**config.mk**
```make
export PLATFORM = ihp-sg13g2
export DESIGN_NAME = load_hazard_ctrl
export DESIGN_NICKNAME = d
export VERILOG_FILES = /design/src/rtl/load_hazard_ctrl.sv
export SDC_FILE = /design/constraint.sdc
export NUM_CORES = 1
export LEC_CHECK = 0
export ABC_AREA = 1
export BUFFER_PORTS_ARGS = -buffer_cell sg13g2_buf_2
export CAP_MARGIN = 40
export CORE_AREA = 22 22 153 156
export CTS_CLUSTER_SIZE = 8
export DETAILED_ROUTE_END_ITERATION = 8
export DIE_AREA = 0 0 175 178
export PLACE_DENSITY = 0.75
export RECOVER_POWER = 25
export SETUP_SLACK_MARGIN = 0.05
export SKIP_CTS_REPAIR_TIMING = 1
export SYNTH_ARGS = -nofsm -noshare
export SYNTH_HDL_FRONTEND = slang
export SYNTH_SLANG_ARGS = --single-unit
```
**constraint.sdc**
```tcl
create_clock -name clk -period 2.9 [get_ports clk]
set_clock_uncertainty 0.2 [all_clocks]
set_input_delay 0.58 -clock clk [delete_from_list [all_inputs] [get_ports clk]]
set_output_delay 0.58 -clock clk [all_outputs]
set_load 0.01 [all_outputs]
```
**src/rtl/load_hazard_ctrl.sv**
```systemverilog
// rtl/load_hazard_ctrl.sv - load-use hazard scoreboard, ID stall/bubble control and stall watchdog
module load_hazard_ctrl #(
    parameter int MAX_OUTSTANDING = 2,
    parameter int STALL_TIMEOUT   = 1024,
    parameter int CNT_W           = 16
) (
    input  logic             clk,
    input  logic             rst_n,
    input  logic             id_valid,
    input  logic [4:0]       id_rs1_addr,
    input  logic [4:0]       id_rs2_addr,
    input  logic             id_rs1_used,
    input  logic             id_rs2_used,
    input  logic [4:0]       id_rd_addr,
    input  logic             id_rd_we,
    input  logic             id_is_load,
    input  logic             ex_ready,
    input  logic             flush_in,
    input  logic             ld_done_valid,
    input  logic [4:0]       ld_done_rd,
    output logic             stall_out,
    output logic             bubble_out,
    output logic             issue_out,
    output logic [4:0]       outstanding,
    output logic [CNT_W-1:0] stall_cycles,
    output logic             error_out
);

    localparam int          TMR_W = $clog2(STALL_TIMEOUT) + 1;
    localparam logic [4:0]  MAX_O = 5'(MAX_OUTSTANDING);

    typedef enum logic [1:0] {
        RUN   = 2'd0,
        STALL = 2'd1,
        ERR   = 2'd2
    } state_t;

    state_t           state;
    state_t           state_nxt;
    logic [31:0]      pend;
    logic [4:0]       x0_cnt;
    logic [TMR_W-1:0] timer;

    logic [31:0] done_vec;
    logic [31:0] pend_eff;
    logic        done_hit;
    logic [4:0]  outstanding_eff;
    logic        hazard;
    logic        load_issue;
    logic [31:0] clr_mask;
    logic [31:0] set_mask;

    // Scoreboard view seen by ID: a load completing this cycle is already forwarded
    always_comb begin
        done_vec        = ld_done_valid ? (32'd1 << ld_done_rd) : 32'd0;
        pend_eff        = pend & ~done_vec;
        done_hit        = ld_done_valid & ((ld_done_rd == 5'd0) ? (x0_cnt != 5'd0) : pend[ld_done_rd]);
        outstanding_eff = outstanding - {4'd0, done_hit};
        hazard          = id_valid & ~flush_in &
                          ((id_rs1_used & pend_eff[id_rs1_addr]) |
                           (id_rs2_used & pend_eff[id_rs2_addr]) |
                           (id_rd_we    & pend_eff[id_rd_addr])  |
                           (id_is_load  & (outstanding_eff == MAX_O)));
        load_issue      = issue_out & id_is_load;
        clr_mask        = (done_hit && ld_done_rd != 5'd0) ? done_vec : 32'd0;
        set_mask        = (load_issue && id_rd_addr != 5'd0) ? (32'd1 << id_rd_addr) : 32'd0;
    end

    // Scoreboard update: completion clears first so a same-cycle reissue of that rd stays pending
    always_ff @(posedge clk or negedge rst_n) begin
        if (!rst_n) begin
            pend        <= 32'd0;
            x0_cnt      <= 5'd0;
            outstanding <= 5'd0;
        end else begin
            pend        <= ((pend & ~clr_mask) | set_mask) & ~32'd1;
            x0_cnt      <= x0_cnt + {4'd0, load_issue & (id_rd_addr == 5'd0)}
                                  - {4'd0, done_hit & (ld_done_rd == 5'd0)};
            outstanding <= outstanding + {4'd0, load_issue} - {4'd0, done_hit};
        end
    end

    // Saturating count of cycles spent stalled on a real hazard
    always_ff @(posedge clk or negedge rst_n) begin
        if (!rst_n) begin
            stall_cycles <= '0;
        end else if (hazard && stall_cycles != {CNT_W{1'b1}}) begin
            stall_cycles <= stall_cycles + 1'b1;
        end
    end

    // State register
    always_ff @(posedge clk or negedge rst_n) begin
        if (!rst_n) begin
            state <= RUN;
        end else begin
            state <= state_nxt;
        end
    end

    // Consecutive-stall timer; the first hazard cycle in RUN counts as 1
    always_ff @(posedge clk or negedge rst_n) begin
        if (!rst_n) begin
            timer <= '0;
        end else begin
            case (state)
                RUN:     timer <= hazard ? TMR_W'(1) : '0;
                STALL:   timer <= hazard ? timer + 1'b1 : '0;
                default: timer <= timer;
            endcase
        end
    end

    // Next-state: a hazard held for STALL_TIMEOUT cycles locks into ERR
    always_comb begin
        state_nxt = state;
        case (state)
            RUN: begin
                if (hazard) state_nxt = STALL;
            end
            STALL: begin
                if (!hazard)                                  state_nxt = RUN;
                else if (timer == TMR_W'(STALL_TIMEOUT - 1)) state_nxt = ERR;
            end
            default: state_nxt = ERR;
        endcase
    end

    // Outputs: zero-latency stall, forced quiet while reset is asserted
    always_comb begin
        stall_out  = rst_n & (hazard | (state == ERR));
        bubble_out = stall_out;
        issue_out  = rst_n & id_valid & ex_ready & ~stall_out & ~flush_in;
        error_out  = (state == ERR);
    end

endmodule

```
**ihp-sg13g2_excerpts/config.mk**
```make
# From ihp-sg13g2/config.mk (excerpt)
# The design's config.mk overrides what is set with ?=.
export DONT_USE_CELLS += \
sg13g2_lgcp_1 \
sg13g2_sighold \
sg13g2_slgcp_1 \
sg13g2_dfrbp_2
export IO_PLACER_V ?= Metal2
export IO_PLACER_H ?= Metal3
export CORE_MARGIN ?= 17.5
export PLACE_DENSITY ?= 0.65
export MIN_ROUTING_LAYER    ?= Metal2
export MAX_ROUTING_LAYER    ?= Metal5
```
**ihp-sg13g2_excerpts/tech.lef**
```lef
# From ihp-sg13g2/lef/sg13g2_tech.lef (excerpt)
LAYER Metal2
  TYPE ROUTING ;
  DIRECTION VERTICAL ;
  PITCH 0.48 ;
  WIDTH 0.20 ;
END Metal2
LAYER Metal3
  TYPE ROUTING ;
  DIRECTION HORIZONTAL ;
  PITCH 0.42 ;
  WIDTH 0.20 ;
END Metal3
LAYER Metal4
  TYPE ROUTING ;
  DIRECTION VERTICAL ;
  PITCH 0.48 ;
  WIDTH 0.20 ;
END Metal4
LAYER Metal5
  TYPE ROUTING ;
  DIRECTION HORIZONTAL ;
  PITCH 0.42 ;
  WIDTH 0.20 ;
END Metal5
# From ihp-sg13g2/lef/sg13g2_stdcell.lef (excerpt)
SITE CoreSite
  CLASS CORE ;
  SIZE 0.48 BY 3.78 ;
END CoreSite
```
**ihp-sg13g2_excerpts/setRC.tcl**
```tcl
# From ihp-sg13g2/setRC.tcl (excerpt)
# Resistance in kohm and capacitance in pF, per um of wire. Final timing uses extracted values instead.
set_layer_rc -layer Metal2 -resistance 2.53519E-03 -capacitance 1.69121E-04
set_layer_rc -layer Metal3 -resistance 1.54329E-03 -capacitance 1.82832E-04
set_layer_rc -layer Metal4 -resistance 6.31424E-04 -capacitance 1.66454E-04
set_layer_rc -layer Metal5 -resistance 6.84051E-04 -capacitance 8.57431E-05
set_wire_rc -signal -resistance 2.07259E-03 -capacitance 1.73072E-04
set_wire_rc -clock -resistance 2.48603E-03 -capacitance 1.44812E-04
```
**ihp-sg13g2_excerpts/cells.lib**
```liberty
/* Excerpt of the cell library that the flow read, with its values unchanged. Cells: for some kinds
   of gate, the type with the most total area after synthesis of the first run. It also covers part
   of the worst setup path after layout of the first run. Some of that path's arcs have their delay
   table, in full. Where several tables fit an arc's edges, the slowest sets its delay; tables that
   set no delay on this path are left out. Everything else is left out. */
/* ihp-sg13g2/lib/sg13g2_stdcell_typ_1p20V_25C.lib */
library (sg13g2_stdcell_typ_1p20V_25C) {
  delay_model : table_lookup;
  capacitive_load_unit (1,pf);
  leakage_power_unit : "1pW";
  time_unit : "1ns";
  voltage_unit : "1V";
  nom_temperature : 25;
  nom_voltage : 1.2;
  operating_conditions (sg13g2_stdcell_typ_1p20V_25C) {
    process : 1;
    temperature : 25;
    voltage : 1.2;
  }
  lu_table_template (TIMING_DELAY_7x7ds1) {
    variable_1 : input_net_transition;
    variable_2 : total_output_net_capacitance;
  }
  cell (sg13g2_buf_2) {
    area : 9.072;
    pin (X) {
      direction : "output";
      function : "A";
      timing () {
        related_pin : "A";
        timing_sense : positive_unate;
        timing_type : combinational;
        cell_rise (TIMING_DELAY_7x7ds1) {
          index_1 ("0.0186, 0.0966, 0.174, 0.3294, 0.6408, 1.263, 2.5074");
          index_2 ("0.001, 0.0468, 0.078, 0.1296, 0.216, 0.36, 0.6");
          values ( \
            "0.0560683, 0.126202, 0.169967, 0.241918, 0.362315, 0.562233, 0.895548", \
            "0.0935084, 0.164723, 0.20844, 0.280341, 0.400506, 0.601202, 0.934418", \
            "0.117733, 0.190429, 0.234213, 0.306203, 0.42641, 0.626761, 0.960431", \
            "0.152792, 0.229717, 0.272788, 0.344359, 0.46425, 0.664215, 0.997503", \
            "0.200937, 0.287749, 0.330368, 0.401223, 0.520785, 0.719891, 1.05289", \
            "0.26609, 0.368462, 0.411913, 0.48229, 0.601108, 0.800279, 1.13212", \
            "0.354724, 0.48041, 0.528316, 0.600564, 0.719995, 0.917843, 1.24889" \
          );
        }
      }
    }
    pin (A) {
      direction : "input";
      capacitance : 0.00261926;
    }
  }
  cell (sg13g2_dfrbpq_1) {
    area : 48.9888;
    cell_leakage_power : 510.516;
    pin (Q) {
      direction : "output";
      function : "IQ";
    }
    pin (CLK) {
      direction : "input";
      capacitance : 0.00276968;
    }
    pin (D) {
      direction : "input";
      capacitance : 0.00141962;
    }
    pin (RESET_B) {
      direction : "input";
      capacitance : 0.00508666;
    }
    ff (IQ,IQN) {
      clear : "RESET_B'";
      clocked_on : "CLK";
      next_state : "D";
    }
  }
  cell (sg13g2_inv_8) {
    area : 18.144;
    pin (Y) {
      direction : "output";
      function : "!(A)";
      timing () {
        related_pin : "A";
        timing_sense : negative_unate;
        timing_type : combinational;
        cell_fall (TIMING_DELAY_7x7ds1) {
          index_1 ("0.0186, 0.0966, 0.174, 0.3294, 0.6408, 1.263, 2.5074");
          index_2 ("0.001, 0.1872, 0.312, 0.5184, 0.864, 1.44, 2.4");
          values ( \
            "0.0159371, 0.0723144, 0.107146, 0.164706, 0.26106, 0.421597, 0.689141", \
            "0.0310848, 0.117886, 0.155919, 0.214725, 0.311194, 0.471667, 0.73927", \
            "0.0387197, 0.151832, 0.196554, 0.260868, 0.359994, 0.520693, 0.788143", \
            "0.0482215, 0.202612, 0.260273, 0.338249, 0.449549, 0.617043, 0.885419", \
            "0.0610033, 0.277622, 0.355669, 0.458757, 0.597622, 0.791836, 1.07819", \
            "0.0778976, 0.381385, 0.493128, 0.634615, 0.822966, 1.07065, 1.41234", \
            "0.0993741, 0.516814, 0.678424, 0.88408, 1.14375, 1.48657, 1.93235" \
          );
        }
      }
    }
    pin (A) {
      direction : "input";
      capacitance : 0.0224507;
    }
  }
  cell (sg13g2_nand3_1) {
    area : 9.072;
    cell_leakage_power : 87.1848;
    pin (Y) {
      direction : "output";
      function : "!(A*B*C)";
    }
    pin (A) {
      direction : "input";
      capacitance : 0.00287977;
    }
    pin (B) {
      direction : "input";
      capacitance : 0.00300949;
    }
    pin (C) {
      direction : "input";
      capacitance : 0.00297917;
    }
  }
  cell (sg13g2_nor2_1) {
    area : 7.2576;
    cell_leakage_power : 82.9235;
    pin (Y) {
      direction : "output";
      function : "!(A+B)";
    }
    pin (A) {
      direction : "input";
      capacitance : 0.00304068;
    }
    pin (B) {
      direction : "input";
      capacitance : 0.00291906;
    }
  }
  cell (sg13g2_o21ai_1) {
    area : 9.072;
    pin (Y) {
      direction : "output";
      function : "!((A1+A2)*B1)";
      timing () {
        related_pin : "B1";
        timing_sense : negative_unate;
        timing_type : combinational;
        when : "(!A1 * A2)";
        cell_fall (TIMING_DELAY_7x7ds1) {
          index_1 ("0.0186, 0.0966, 0.174, 0.3294, 0.6408, 1.263, 2.5074");
          index_2 ("0.001, 0.0234, 0.039, 0.0648, 0.108, 0.18, 0.3");
          values ( \
            "0.0305325, 0.125421, 0.189685, 0.295857, 0.473533, 0.769475, 1.2627", \
            "0.0513187, 0.164905, 0.230136, 0.336448, 0.514298, 0.81075, 1.30396", \
            "0.0623565, 0.198658, 0.268314, 0.376429, 0.554242, 0.850408, 1.34397", \
            "0.0764785, 0.250706, 0.332275, 0.450627, 0.633447, 0.929889, 1.42266", \
            "0.0946925, 0.325776, 0.429484, 0.57201, 0.778373, 1.08925, 1.58432", \
            "0.116567, 0.429012, 0.565673, 0.750947, 1.00547, 1.36629, 1.89842", \
            "0.139551, 0.558188, 0.747135, 0.995308, 1.33004, 1.78661, 2.42144" \
          );
        }
      }
    }
    pin (A1) {
      direction : "input";
      capacitance : 0.00337155;
    }
    pin (A2) {
      direction : "input";
      capacitance : 0.0033406;
    }
    pin (B1) {
      direction : "input";
      capacitance : 0.00320963;
    }
  }
}
```
### The excerpt's cells in the synthesized netlist of the first run

Cells by type:

| cell type | count | area (um^2) |
|---|---|---|
| dfrbpq_1 | 70 | 3429.2 |
| nand3_1 | 141 | 1279.2 |
| nor2_1 | 81 | 587.9 |
| o21ai_1 | 45 | 408.2 |
| buf_2 | 4 | 36.3 |
| types not in the excerpt (23) | 411 | 3519.8 |
| all cells | 752 | 9260.5 |

### Slew, load and delay along the final worst setup path of the first run

With extracted wires. A load is pins plus wire; the timer also models wire resistance, so a delay can differ from the table's value at that load.

| launch | value |
|---|---|
| path kind | input -> register |
| arrival at the input port | 0.5800 ns |

Arc by arc:

| cell type | arc | transitions | wire delay to the input (ns) | input transition (ns) | load (pF) | cell delay (ns) | output arrival (ns) |
|---|---|---|---|---|---|---|---|
| buf_16 | A->X | rise->rise | 0.0002 | 0.0005 | 0.0271 | 0.0524 | 0.6326 |
| inv_8 | A->Y | rise->fall | 0.0002 | 0.0197 | 0.0068 | 0.0179 | 0.6507 |
| nor2_2 | A->Y | fall->rise | 0.0001 | 0.0095 | 0.0415 | 0.1543 | 0.8051 |
| buf_2 | A->X | rise->rise | 0.0007 | 0.1829 | 0.0148 | 0.1416 | 0.9474 |
| nand3_1 | C->Y | rise->fall | 0.0001 | 0.0462 | 0.0114 | 0.1298 | 1.0773 |
| nand2_2 | A->Y | fall->rise | 0.0001 | 0.1180 | 0.0203 | 0.0821 | 1.1595 |
| buf_1 | A->X | rise->rise | 0.0003 | 0.0665 | 0.0074 | 0.0890 | 1.2488 |
| buf_1 | A->X | rise->rise | 0.0001 | 0.0403 | 0.0047 | 0.0697 | 1.3186 |
| buf_1 | A->X | rise->rise | 0.0000 | 0.0292 | 0.0036 | 0.0619 | 1.3806 |
| buf_1 | A->X | rise->rise | 0.0000 | 0.0249 | 0.0031 | 0.0586 | 1.4392 |
| buf_1 | A->X | rise->rise | 0.0000 | 0.0230 | 0.0068 | 0.0684 | 1.5077 |
| buf_1 | A->X | rise->rise | 0.0001 | 0.0365 | 0.0053 | 0.0699 | 1.5777 |
| [10 not listed] | - | - | - | - | - | - | - |
| buf_1 | A->X | rise->rise | 0.0001 | 0.0414 | 0.0078 | 0.0795 | 2.4321 |
| buf_1 | A->X | rise->rise | 0.0001 | 0.0413 | 0.0084 | 0.0810 | 2.5132 |
| buf_1 | A->X | rise->rise | 0.0001 | 0.0432 | 0.0062 | 0.0754 | 2.5886 |
| buf_1 | A->X | rise->rise | 0.0001 | 0.0349 | 0.0041 | 0.0658 | 2.6545 |
| buf_1 | A->X | rise->rise | 0.0000 | 0.0270 | 0.0047 | 0.0641 | 2.7187 |
| buf_1 | A->X | rise->rise | 0.0000 | 0.0288 | 0.0051 | 0.0660 | 2.7847 |
| buf_1 | A->X | rise->rise | 0.0000 | 0.0302 | 0.0086 | 0.0768 | 2.8616 |
| buf_1 | A->X | rise->rise | 0.0001 | 0.0438 | 0.0060 | 0.0750 | 2.9367 |
| buf_1 | A->X | rise->rise | 0.0001 | 0.0341 | 0.0134 | 0.0927 | 3.0294 |
| buf_1 | A->X | rise->rise | 0.0003 | 0.0630 | 0.0064 | 0.0845 | 3.1142 |
| buf_1 | A->X | rise->rise | 0.0001 | 0.0364 | 0.0052 | 0.0695 | 3.1838 |
| o21ai_1 | B1->Y | rise->fall | 0.0000 | 0.0308 | 0.0039 | 0.0463 | 3.2301 |

| end of the path | value |
|---|---|
| arrival | 3.2302 ns |
| required time | 2.9153 ns |
| slack | -0.3148 ns |

==> results.tsv, run 1 <==
stage	metric	value	unit
detailed_routing	dr.pass1.iters	5	
synthesis	synthTopCellsByCount	nand2_1 (169), nand3_1 (141), nor2_1 (81), inv_1 (79), dfrbpq_1 (70)	
status	violations	max-fanout violations, negative setup slack	
timing	holdWs	74.6	ps
setup_path	worstPathRequired	2920	ps
placement	placed_cells	918	
timing	max_freq	0.311	GHz
detailed_routing	wirelength	24700	µm
layout	area_growth	23.9	%
power	ir_drop	4930	µV
layout	insertedDiodeCount	0	
timing	hold_viol	0	
power	leakagePower	414	nW
power	p_sw	660	µW
setup_path	slowest_stage	nor2_2	
cts	cts_tree	built	
cts	clock_latency	330	ps
synthesis	synth-seq-area-share	37.0	%
timing	post-route-min-period	3210	ps
synthesis	synth_area_leaders	dfrbpq_1 (37%), nand3_1 (14%), nand2_1 (13%)	
detailed_routing	ant_nets	0	
power	p_seq_share	55.1	%
timing	layout_setup_ws	-315	ps
synthesis	synth_top_area_share	37.0	%
power	p_comb_share	19.1	%
die	io_pins	55	
die	floorplan.rows	35	
timing	tightestPinTransition	236	ps
synthesis	postSynthAreaPerCell	12.3	µm²
layout	regArea	3430	µm²
placement	gp_congestion	0.603	
timing	drv_fanout	1	
timing	rsz0062_at_grt	yes	
detailed_routing	vias_per_cell	6.20	
setup_path	cpMostUsedCell	buf_1	
setup_path	cp.arrival	3230	ps
synthesis	synth_area	9260	µm²
power	p_clk_share	25.8	%
layout	stdcell_count	984	
timing	final-max-slew-violation-count	0	
status	status	finished, violations left	
detailed_routing	first_iter_violations	489	
synthesis	synth-warning-count	1	
synthesis	netlist-cell-type-count	28	
setup_path	crit_path_start	ld_done_valid	
synthesis	synth_most_common_cell	nand2_1	
detailed_routing	drc	0	
placement	io_buffer_count	54	
power	finalPower	2.75	mW
layout	finalNetCount	1006	
cts	cts_sinks	70	
setup_path	r2r-start	pend[15]	
cts	cts_buffer_depth	2	
die	die-area	31200	µm²
synthesis	synth_top_area_cell	dfrbpq_1	
worst_hold_path	worst_hold_startpoint	x0_cnt[4]	
die	initial_core_util	53.6	%
synthesis	syn_nets	782	
die	die_h	178	µm
placement	dpl-instance-area	10500	µm²
synthesis	synth-main-ff-cell	dfrbpq_1	
layout	design_area	11500	µm²
setup_path	cp_max_fo	7	
power	internal-power	2.09	mW
layout	drive_gt1_share	16.4	%
placement	dp_slack	-277	ps
timing	slew_headroom	90.6	%
layout	final_util	66.4	%
power	swShare	24.0	%
layout	num-fill-cells	942	
timing	setup_violations	4	
worst_hold_path	hp-class	reg -> reg	
cts	cts_root_buffer	buf_4	
power	cellPowerDensity	240	nW/µm²
cts	numCtsBuffers	17	
timing	timing.final.crit_share	111	%
placement	dp_hpwl	19300	µm
setup_path	crit_type	in -> reg	
timing	tns	-354	ps
job	maxCapViolations	0	
synthesis	ys_seq_elements	70	
cts	cts_max_level	4	
detailed_routing	avgRoutedWirePerCell	25.1	µm
setup_path	worst_setup_path_start_kind	primary input	
die	core	17300	µm²
die	nWellTaps	0	
cts	path_clk_slew	30	ps
detailed_routing	vias	6103	
global_route	track_usage	10.3	%
global_route	grt_first_pass_wirelength	36500	µm
layout	multi_input_area	5050	µm²
global_route	grt_max_degree	17	
setup_path	max_stage_delay	150	ps
synthesis	syn_inst	752	
global_route	gr-total-overflow	0	
die	die_x	175	µm
global_route	grt_pass1_vias	5570	
setup_path	end_kind	flip-flop	
global_route	antenna_found_initial	0	
==> logic make-up after synthesis <==
| family | Yosys count | share of synthesized area, % |
|---|---|---|
| simple gates | 469 | 42.4 |
| xor+xnor | 22 | 3.45 |
| buf+inv | 117 | 9.54 |
| flops | 70 | 37.0 |
| compound gates | 74 | 7.56 |
==> power groups by stage <==
stage	clock [mW]	sequential (mW)	combinational, mW
floorplan	0	1.52	0.302
global placement	0	1.52	0.489
detailed placement	0	1.53	0.504
CTS	0.716	1.52	0.508
global route	0.751	1.53	0.580
finish	0.709	1.52	0.525
==> sequential cells by signal (all words and copies together), names as in the netlist <==
| register | cells |
|---|---|
| x0_cnt | 5 |
| outstanding | 5 |
| stall_cycles | 16 |
| timer | 11 |
| state | 2 |
| pend | 31 |
==> per-layer routing <==
| layer | routed length (µm) | part of all wire (%) | track usage [%] |
|---|---|---|---|
| Metal5 | 179 | 0.72 | 0 |
| Metal4 | 2370 | 9.6 | 0.476 |
| Metal3 | 10100 | 41 | 15.3 |
| Metal2 | 12000 | 49 | 26.8 |
==> area by class of cell <==
class,instances,share of cell area (%)
inverters,86,4.40
multi-input cells,565,44.0
flip-flops and latches,70,29.9
clock buffers,17,3.42
repair buffers,236,17.8
clock inverters,10,0.474
==> critical path, delay by kind of cell <==
family / cells / cell delay, ps
buffers and inverters: 30 / 2230
AND/OR/NAND/NOR: 3 / 360
AO/OA/AOI/OAI: 1 / 50
==> worst paths after layout <==
check	to	cells past startpoint	slack (ps)
worst max-delay path	pend[15]	34	-310
worst min-delay path	x0_cnt[4]	1	70
worst max register to register	pend[15]	29	230
worst min register to register	x0_cnt[4]	1	70
max in group asynchronous	pend[29]	6	1130
min in group asynchronous	state[0]	2	480
==> cell usage in the layout, fill, tap and decap left out <==
master and n:
nand2_1 158, buf_1 157, nand3_1 141, inv_1 88, nor2_1 78, dfrbpq_1 70, buf_2 60, o21ai_1 45
nand2_2 23, buf_8 22, nor2b_1 18, nor2_2 15, a21oi_1 15, xnor2_1 15, buf_4 13, nand4_1 12
nor3_2 9, a21oi_2 7, xor2_1 7, nor3_1 6, inv_2 4, a22oi_1 4, nand2b_1 4, inv_4 3
nor2b_2 3, a21o_1 3, and3_1 2, inv_8 1, buf_16 1
No activity file was read; power rests on OpenSTA's default activity.
==> run 2: changes to the inputs <==
- ABC_AREA: 1 -> unset
- CORE_AREA: 22 22 153 156 -> 22 22 154 157
- DIE_AREA: 0 0 175 178 -> 0 0 176 179
- SLEW_MARGIN: unset -> 20
==> results.tsv, run 2 <==
stage	metric	value	unit	change
timing	hold_viol	0		unchanged
power	swShare	22.2	%	-1.8 points
timing	timing.final.crit_share	102	%	-9.3 points
timing	drv_fanout	1		unchanged
setup_path	worst_setup_path_start_kind	primary input		
timing	slew_headroom	86.6	%	-4.0 points
setup_path	cp.arrival	2170	ps	-1060 ps
placement	dp_hpwl	18400	µm	-4.5%
die	die-area	31500	µm²	+1.1%
synthesis	synth-warning-count	1		unchanged
power	leakagePower	450	nW	+8.7%
layout	layout_common_cells	buf_1 (129), dfrbpq_1 (70), nand2_1 (69)		
synthesis	syn_nets	669		-14%
layout	insertedDiodeCount	0		unchanged
setup_path	crit_type	in -> out		
placement	placed_cells	778		-15%
timing	final-max-slew-violation-count	0		unchanged
cts	cts_tree	built		
global_route	grt_max_degree	17		unchanged
synthesis	synth_top_area_cell	dfrbpq_1		
cts	cts_max_level	4		unchanged
layout	stdcell_count	831		-16%
cts	cts_sinks	70		unchanged
power	internal-power	2.05	mW	-1.8%
synthesis	synth_top_area_share	36.5	%	-0.51 points
timing	post-route-min-period	2950	ps	-269 ps
detailed_routing	avgRoutedWirePerCell	28.0	µm	+12%
global_route	grt_pass1_vias	5462		-1.9%
setup_path	cp_max_fo	5		-2
cts	path_clk_slew	30	ps	about the same
layout	design_area	11100	µm²	-3.0%
status	status	finished, violations left		
cts	cts_buffer_depth	2		unchanged
global_route	track_usage	9.92	%	-0.34 points
die	die_h	179	µm	+0.56%
layout	finalNetCount	853		-15%
setup_path	max_stage_delay	340	ps	+190 ps
die	core	17400	µm²	+0.74%
power	ir_drop	4240	µV	-14%
cts	cts_root_buffer	buf_4		
status	violations	max-fanout violations, negative setup slack		
placement	gp_congestion	0.562		-6.8%
synthesis	netlist-cell-type-count	36		+29%
detailed_routing	drc	0		unchanged
layout	largest_reg_flops	31		unchanged
power	p_comb_share	15.4	%	-3.7 points
placement	io_buffer_count	54		unchanged
die	initial_core_util	54.0	%	+0.36 points
global_route	gr-total-overflow	0		unchanged
power	cellPowerDensity	237	nW/µm²	-1.1%
setup_path	worstPathCellList	buf_16 -> nor2b_2 -> buf_1 -> nand4_1 -> buf_4 -> nand4_1 -> nand4_1 -> nand4_1 -> a221oi_1 -> a21oi_2 -> a21oi_2 -> o21ai_1 -> inv_1 -> buf_2		
synthesis	synth-main-ff-cell	dfrbpq_1		
layout	drive_gt1_share	14.3	%	-2.0 points
detailed_routing	first_iter_violations	497		+1.6%
power	p_clk_share	27.2	%	+1.4 points
synthesis	ys_seq_elements	70		unchanged
detailed_routing	dr.pass1.iters	5		unchanged
setup_path	end_kind	output pin		
timing	max_freq	0.340	GHz	+9.1%
placement	dpl-instance-area	10400	µm²	-1.3%
global_route	grt_first_pass_wirelength	35800	µm	-2.0%
layout	area_growth	18.5	%	
synthesis	synth_area_leaders	dfrbpq_1 (37%), nand3_1 (6.2%), nand2_1 (5.4%)		
timing	layout_setup_ws	-45.5	ps	+269 ps
layout	final_common_cell	buf_1		
detailed_routing	wirelength	23300	µm	-5.7%
timing	rsz0062_at_grt	yes		
layout	regMostFlops	pend		
synthesis	synthTopCellsByCount	dfrbpq_1 (70), nand2_1 (70), nand3_1 (64), o21ai_1 (56), nand4_1 (40)		
placement	dp_slack	-86.6	ps	+191 ps
timing	setup_violations	3		-1
cts	clock_latency	330	ps	about the same
die	nWellTaps	0		unchanged
detailed_routing	vias_per_cell	6.98		+13%
die	die_x	176	µm	+0.57%
cts	numCtsBuffers	17		unchanged
synthesis	synth_area	9390	µm²	+1.4%
synthesis	syn_inst	639		-15%
die	floorplan.rows	35		unchanged
detailed_routing	ant_nets	0		unchanged
synthesis	postSynthAreaPerCell	14.7	µm²	+19%
detailed_routing	vias	5801		-4.9%
power	p_seq_share	57.4	%	+2.3 points
layout	top_regs	pend (31), stall_cycles (16), timer (11)		
global_route	antenna_found_initial	0		unchanged
power	p_sw	584	µW	-11%
job	maxCapViolations	0		unchanged
synthesis	synth-seq-area-share	36.5	%	-0.51 points
setup_path	cpMostUsedCell	nand4_1		
setup_path	slowest_stage	a221oi_1		
worst_hold_path	hp-class	reg -> reg		
die	io_pins	55		unchanged
setup_path	worstPathRequired	2120	ps	-800 ps
timing	tightestPinTransition	336	ps	+100 ps
## run 2: cell types whose count changed after synthesis, moves of 12 or more
cell,delta
nand2_1,-99
nand3_1,-77
nor2_1,-66
inv_1,-50
nand4_1,+28
and2_1,+27
and3_1,+19
a221oi_1,+15
a22oi_1,+14
mux2_1,+12
## run 2: critical path: cells and delay by family
family,cells,cell delay (ps)
buffers and inverters,5,390
and+or+nand+nor,5,570
AOI/OAI and AO/OA,4,640
## run 2: path summary, 6_finish.rpt
path / startpoint / to / slack, ps / cells past startpoint
setup / recovery: ld_done_valid / stall_out / -50 / 14
hold / removal: stall_cycles[5] / stall_cycles[5] / 90 / 1
setup reg to reg: pend[8] / stall_cycles[13] / 500 / 13
hold reg to reg: stall_cycles[5] / stall_cycles[5] / 90 / 1
max in group asynchronous: rst_n / x0_cnt[1] / 1260 / 5
min in group asynchronous: rst_n / stall_cycles[0] / 290 / 1
## run 2: area by class of cell
type	instances	area, µm²
Fill cell	925	6280
Multi-Input combinational cell	495	5280
Sequential cell	70	3430
Timing Repair Buffer	210	1810
Clock buffer	17	392
Inverter	29	158
Clock inverter	10	54.4
## run 2: routing by layer
metal | vias to the layer above | wire length (µm) | part of all wire (%) | global-route usage [%]
Metal2 | 2650 | 10500 | 45 | 24.0
Metal5 | - | 138 | 0.59 | 0
Metal1 | 2738 | - | - | -
Metal3 | 392 | 10500 | 45 | 16.2
Metal4 | 21 | 2120 | 9.1 | 0.532
## run 2: power by group through the flow
stage               Clock [mW]  Combinational (mW)  Sequential [mW]
finish                   0.716               0.406             1.52
CTS                      0.724               0.389             1.51
global route             0.766               0.439             1.52
global placement             0               0.378             1.52
floorplan                    0               0.230             1.51
detailed placement           0               0.387             1.52
## run 2: kinds of logic after synthesis
logic type             count (synthesis)  share of synthesized area, %
AO/OA/AOI/OAI                        126                          13.8
flip-flops                            70                          36.5
XOR/XNOR                              26                          4.02
buffers and inverters                 74                          7.48
multiplexers                          20                          5.56
AND/OR/NAND/NOR                      323                          32.7
## run 2: metrics by stage
stage          TNS (ps)  total power, mW  util (%)  hold WS [ps]
6_report           -133             2.64      63.9          92.4
2_1_floorplan         0             1.74         -          78.9
3_5_place_dp       -831             1.91      59.7          84.6
4_1_cts            -203             2.62      62.2          97.0
3_3_place_gp       -218             1.90      59.7          76.3
5_1_grt            -305             2.73      63.9           112
==> run 3: changes to the inputs <==
--- a/config.mk
+++ b/config.mk
@@ -20,2 +20,3 @@
 export SYNTH_HDL_FRONTEND = slang
 export SYNTH_SLANG_ARGS = --single-unit
+export TNS_END_PERCENT = 5
==> constraint.sdc (replaced) <==
create_clock -name clk -period 2.9 [get_ports clk]
set_clock_uncertainty 0.2 [all_clocks]
set_input_delay 0.29 -clock clk [delete_from_list [all_inputs] [get_ports clk]]
set_output_delay 0.29 -clock clk [all_outputs]
set_load 0.01 [all_outputs]
==> results.tsv, run 3 (synthesis gave the netlist of run 2 again) <==
stage	metric	value	unit	change
detailed_routing	vias_per_cell	7.32		+4.9%
global_route	track_usage	9.75	%	-0.17 points
global_route	gr-total-overflow	0		unchanged
setup_path	worstPathRequired	2410	ps	+290 ps
setup_path	crit_type	in -> out		
layout	largest_reg_flops	31		unchanged
layout	layout_common_cells	nand2_1 (70), dfrbpq_1 (70), nand3_1 (64)		
setup_path	end_kind	output pin		
layout	insertedDiodeCount	0		unchanged
placement	gp_congestion	0.571		+1.6%
timing	tns	0	ps	+133 ps
detailed_routing	wirelength	22500	µm	-3.4%
worst_hold_path	hp-class	in -> reg		
global_route	use_metal3	15.7	%	-0.44 points
power	leakagePower	493	nW	+9.6%
timing	final-max-slew-violation-count	0		unchanged
layout	top_regs	pend (31), stall_cycles (16), timer (11)		
status	status	finished, violations left		
layout	finalNetCount	751		-12%
cts	clock_latency	330	ps	about the same
setup_path	slowest_stage	nand4_1		
detailed_routing	avgRoutedWirePerCell	30.9	µm	+10%
die	floorplan.rows	35		unchanged
die	core	17400	µm²	unchanged
cts	cts_sinks	70		unchanged
job	maxCapViolations	0		unchanged
cts	path_clk_slew	30	ps	about the same
detailed_routing	ant_nets	0		unchanged
global_route	grt_first_pass_wirelength	34600	µm	-3.3%
layout	regMostFlops	pend		
setup_path	max_stage_delay	290	ps	-50 ps
worst_hold_path	worstHoldEndpoint	pend[18]		
power	ir_drop	3980	µV	-6.1%
power	cellPowerDensity	255	nW/µm²	+7.6%
worst_hold_path	worst_hold_startpoint	id_rd_addr[4]		
power	finalPower	2.60	mW	-1.6%
setup_path	worst_setup_path_start_kind	primary input		
cts	cts_max_level	4		unchanged
cts	cts_root_buffer	buf_4		
timing	post-route-min-period	2710	ps	-235 ps
die	io_pins	55		unchanged
layout	area_growth	8.39	%	
setup_path	r2r-end	stall_cycles[3]		
global_route	metal2_usage	23.8	%	-0.19 points
global_route	antenna_found_initial	0		unchanged
placement	dp_hpwl	17800	µm	-3.5%
timing	rsz0062_at_grt	no		
setup_path	r2r-start	pend[10]		
worst_hold_path	hold_path_depth	3		+2
timing	hold_viol	0		unchanged
setup_path	cp_max_fo	8		+3
cts	cts_buffer_depth	2		unchanged
cts	numCtsBuffers	17		unchanged
die	die_x	176	µm	unchanged
placement	io_buffer_count	54		unchanged
cts	cts_tree	built		
detailed_routing	drc	0		unchanged
setup_path	worst_r2r_path_depth	11		-2
die	initial_core_util	54.0	%	unchanged
die	nWellTaps	0		unchanged
global_route	grt_use_metal4	0.384	%	-0.15 points
timing	timing.final.crit_share	93.5	%	-8.1 points
detailed_routing	dr.pass1.iters	5		unchanged
detailed_routing	first_iter_violations	532		+7.0%
global_route	grt_pass1_vias	5144		-5.8%
setup_path	r2r_slack	660	ps	+160 ps
detailed_routing	vias	5338		-8.0%
global_route	grt.busiest_layer	Metal2		
timing	setup_violations	0		-3
layout	stdcell_count	729		-12%
setup_path	cp.arrival	2220	ps	+50 ps
timing	tightestPinTransition	376	ps	+40.6 ps
die	die-area	31500	µm²	unchanged
global_route	grt_max_degree	17		unchanged
timing	slew_headroom	85.0	%	-1.6 points
timing	max_freq	0.369	GHz	+8.7%
status	violations	max-fanout violations		
setup_path	worstPathCellList	buf_2 -> buf_2 -> nor2_2 -> nand4_1 -> nand3_1 -> nand4_1 -> nand4_1 -> a221oi_1 -> nor3_1 -> a21oi_2 -> o21ai_1 -> inv_1 -> buf_2		
timing	drv_fanout	1		unchanged
die	die_h	179	µm	unchanged
layout	drive_gt1_share	11.9	%	-2.4 points
placement	placed_cells	702		-9.8%
==> run 3: cell types whose count changed in the layout (fill, tap and decap cells not counted), moves of 4 or more <==
cell,previous run,this run
buf_1,129,54
buf_8,20,16
buf_4,9,1
buf_2,68,54
==> run 3: worst max path at each step <==
stage	start	end	slack (ps)	depth (start not counted)
finish	ld_done_rd[1]	bubble_out	190	13
global route	ld_done_valid	stall_out	80	13
CTS	ld_done_rd[1]	stall_out	190	13
detailed placement	ld_done_rd[1]	pend[8]	120	12
global placement	ld_done_rd[1]	pend[28]	170	12
floorplan	ld_done_rd[0]	stall_out	650	14
==> run 3: power by group <==
part | switching [mW] | total (mW) | internal, mW
Clock | 0.293 | 0.719 | 0.426
Sequential | 0.0751 | 1.51 | 1.44
Combinational | 0.206 | 0.362 | 0.156
==> run 3: metrics by stage <==
| stage | area [µm²] | util [%] | setup slack, ps | hold WS (ps) |
|---|---|---|---|---|
| 2_1_floorplan | 9390 | - | 648 | 78.9 |
| 3_3_place_gp | 9740 | 56.0 | 170 | 79.0 |
| 3_5_place_dp | 9740 | 56.0 | 117 | 82.6 |
| 4_1_cts | 10200 | 58.5 | 186 | -2.38 |
| 5_1_grt | 10200 | 58.5 | 78.5 | 15.2 |
| 6_report | 10200 | 58.5 | 189 | 17.6 |
==> run 3: worst max-delay path, delay by kind of cell <==
family          cells  cell delay (ps)
buf+inv             4              400
simple gates        6             1030
compound gates      3              490
==> run 3: cell type report <==
class / count / area [µm²]
Clock buffer: 17 / 392
Clock inverter: 10 / 54.4
Fill cell: 973 / 7220
Inverter: 29 / 158
Multi-Input combinational cell: 495 / 5260
Sequential cell: 70 / 3430
Timing Repair Buffer: 108 / 882
==> run 3: layer usage <==
layer	part of all wire, %	wire length, µm	up-vias
Metal2	45	10200	2428
Metal3	45	10200	339
Metal4	8.2	1840	35
Metal1	-	-	2536
Metal5	1.5	336	-
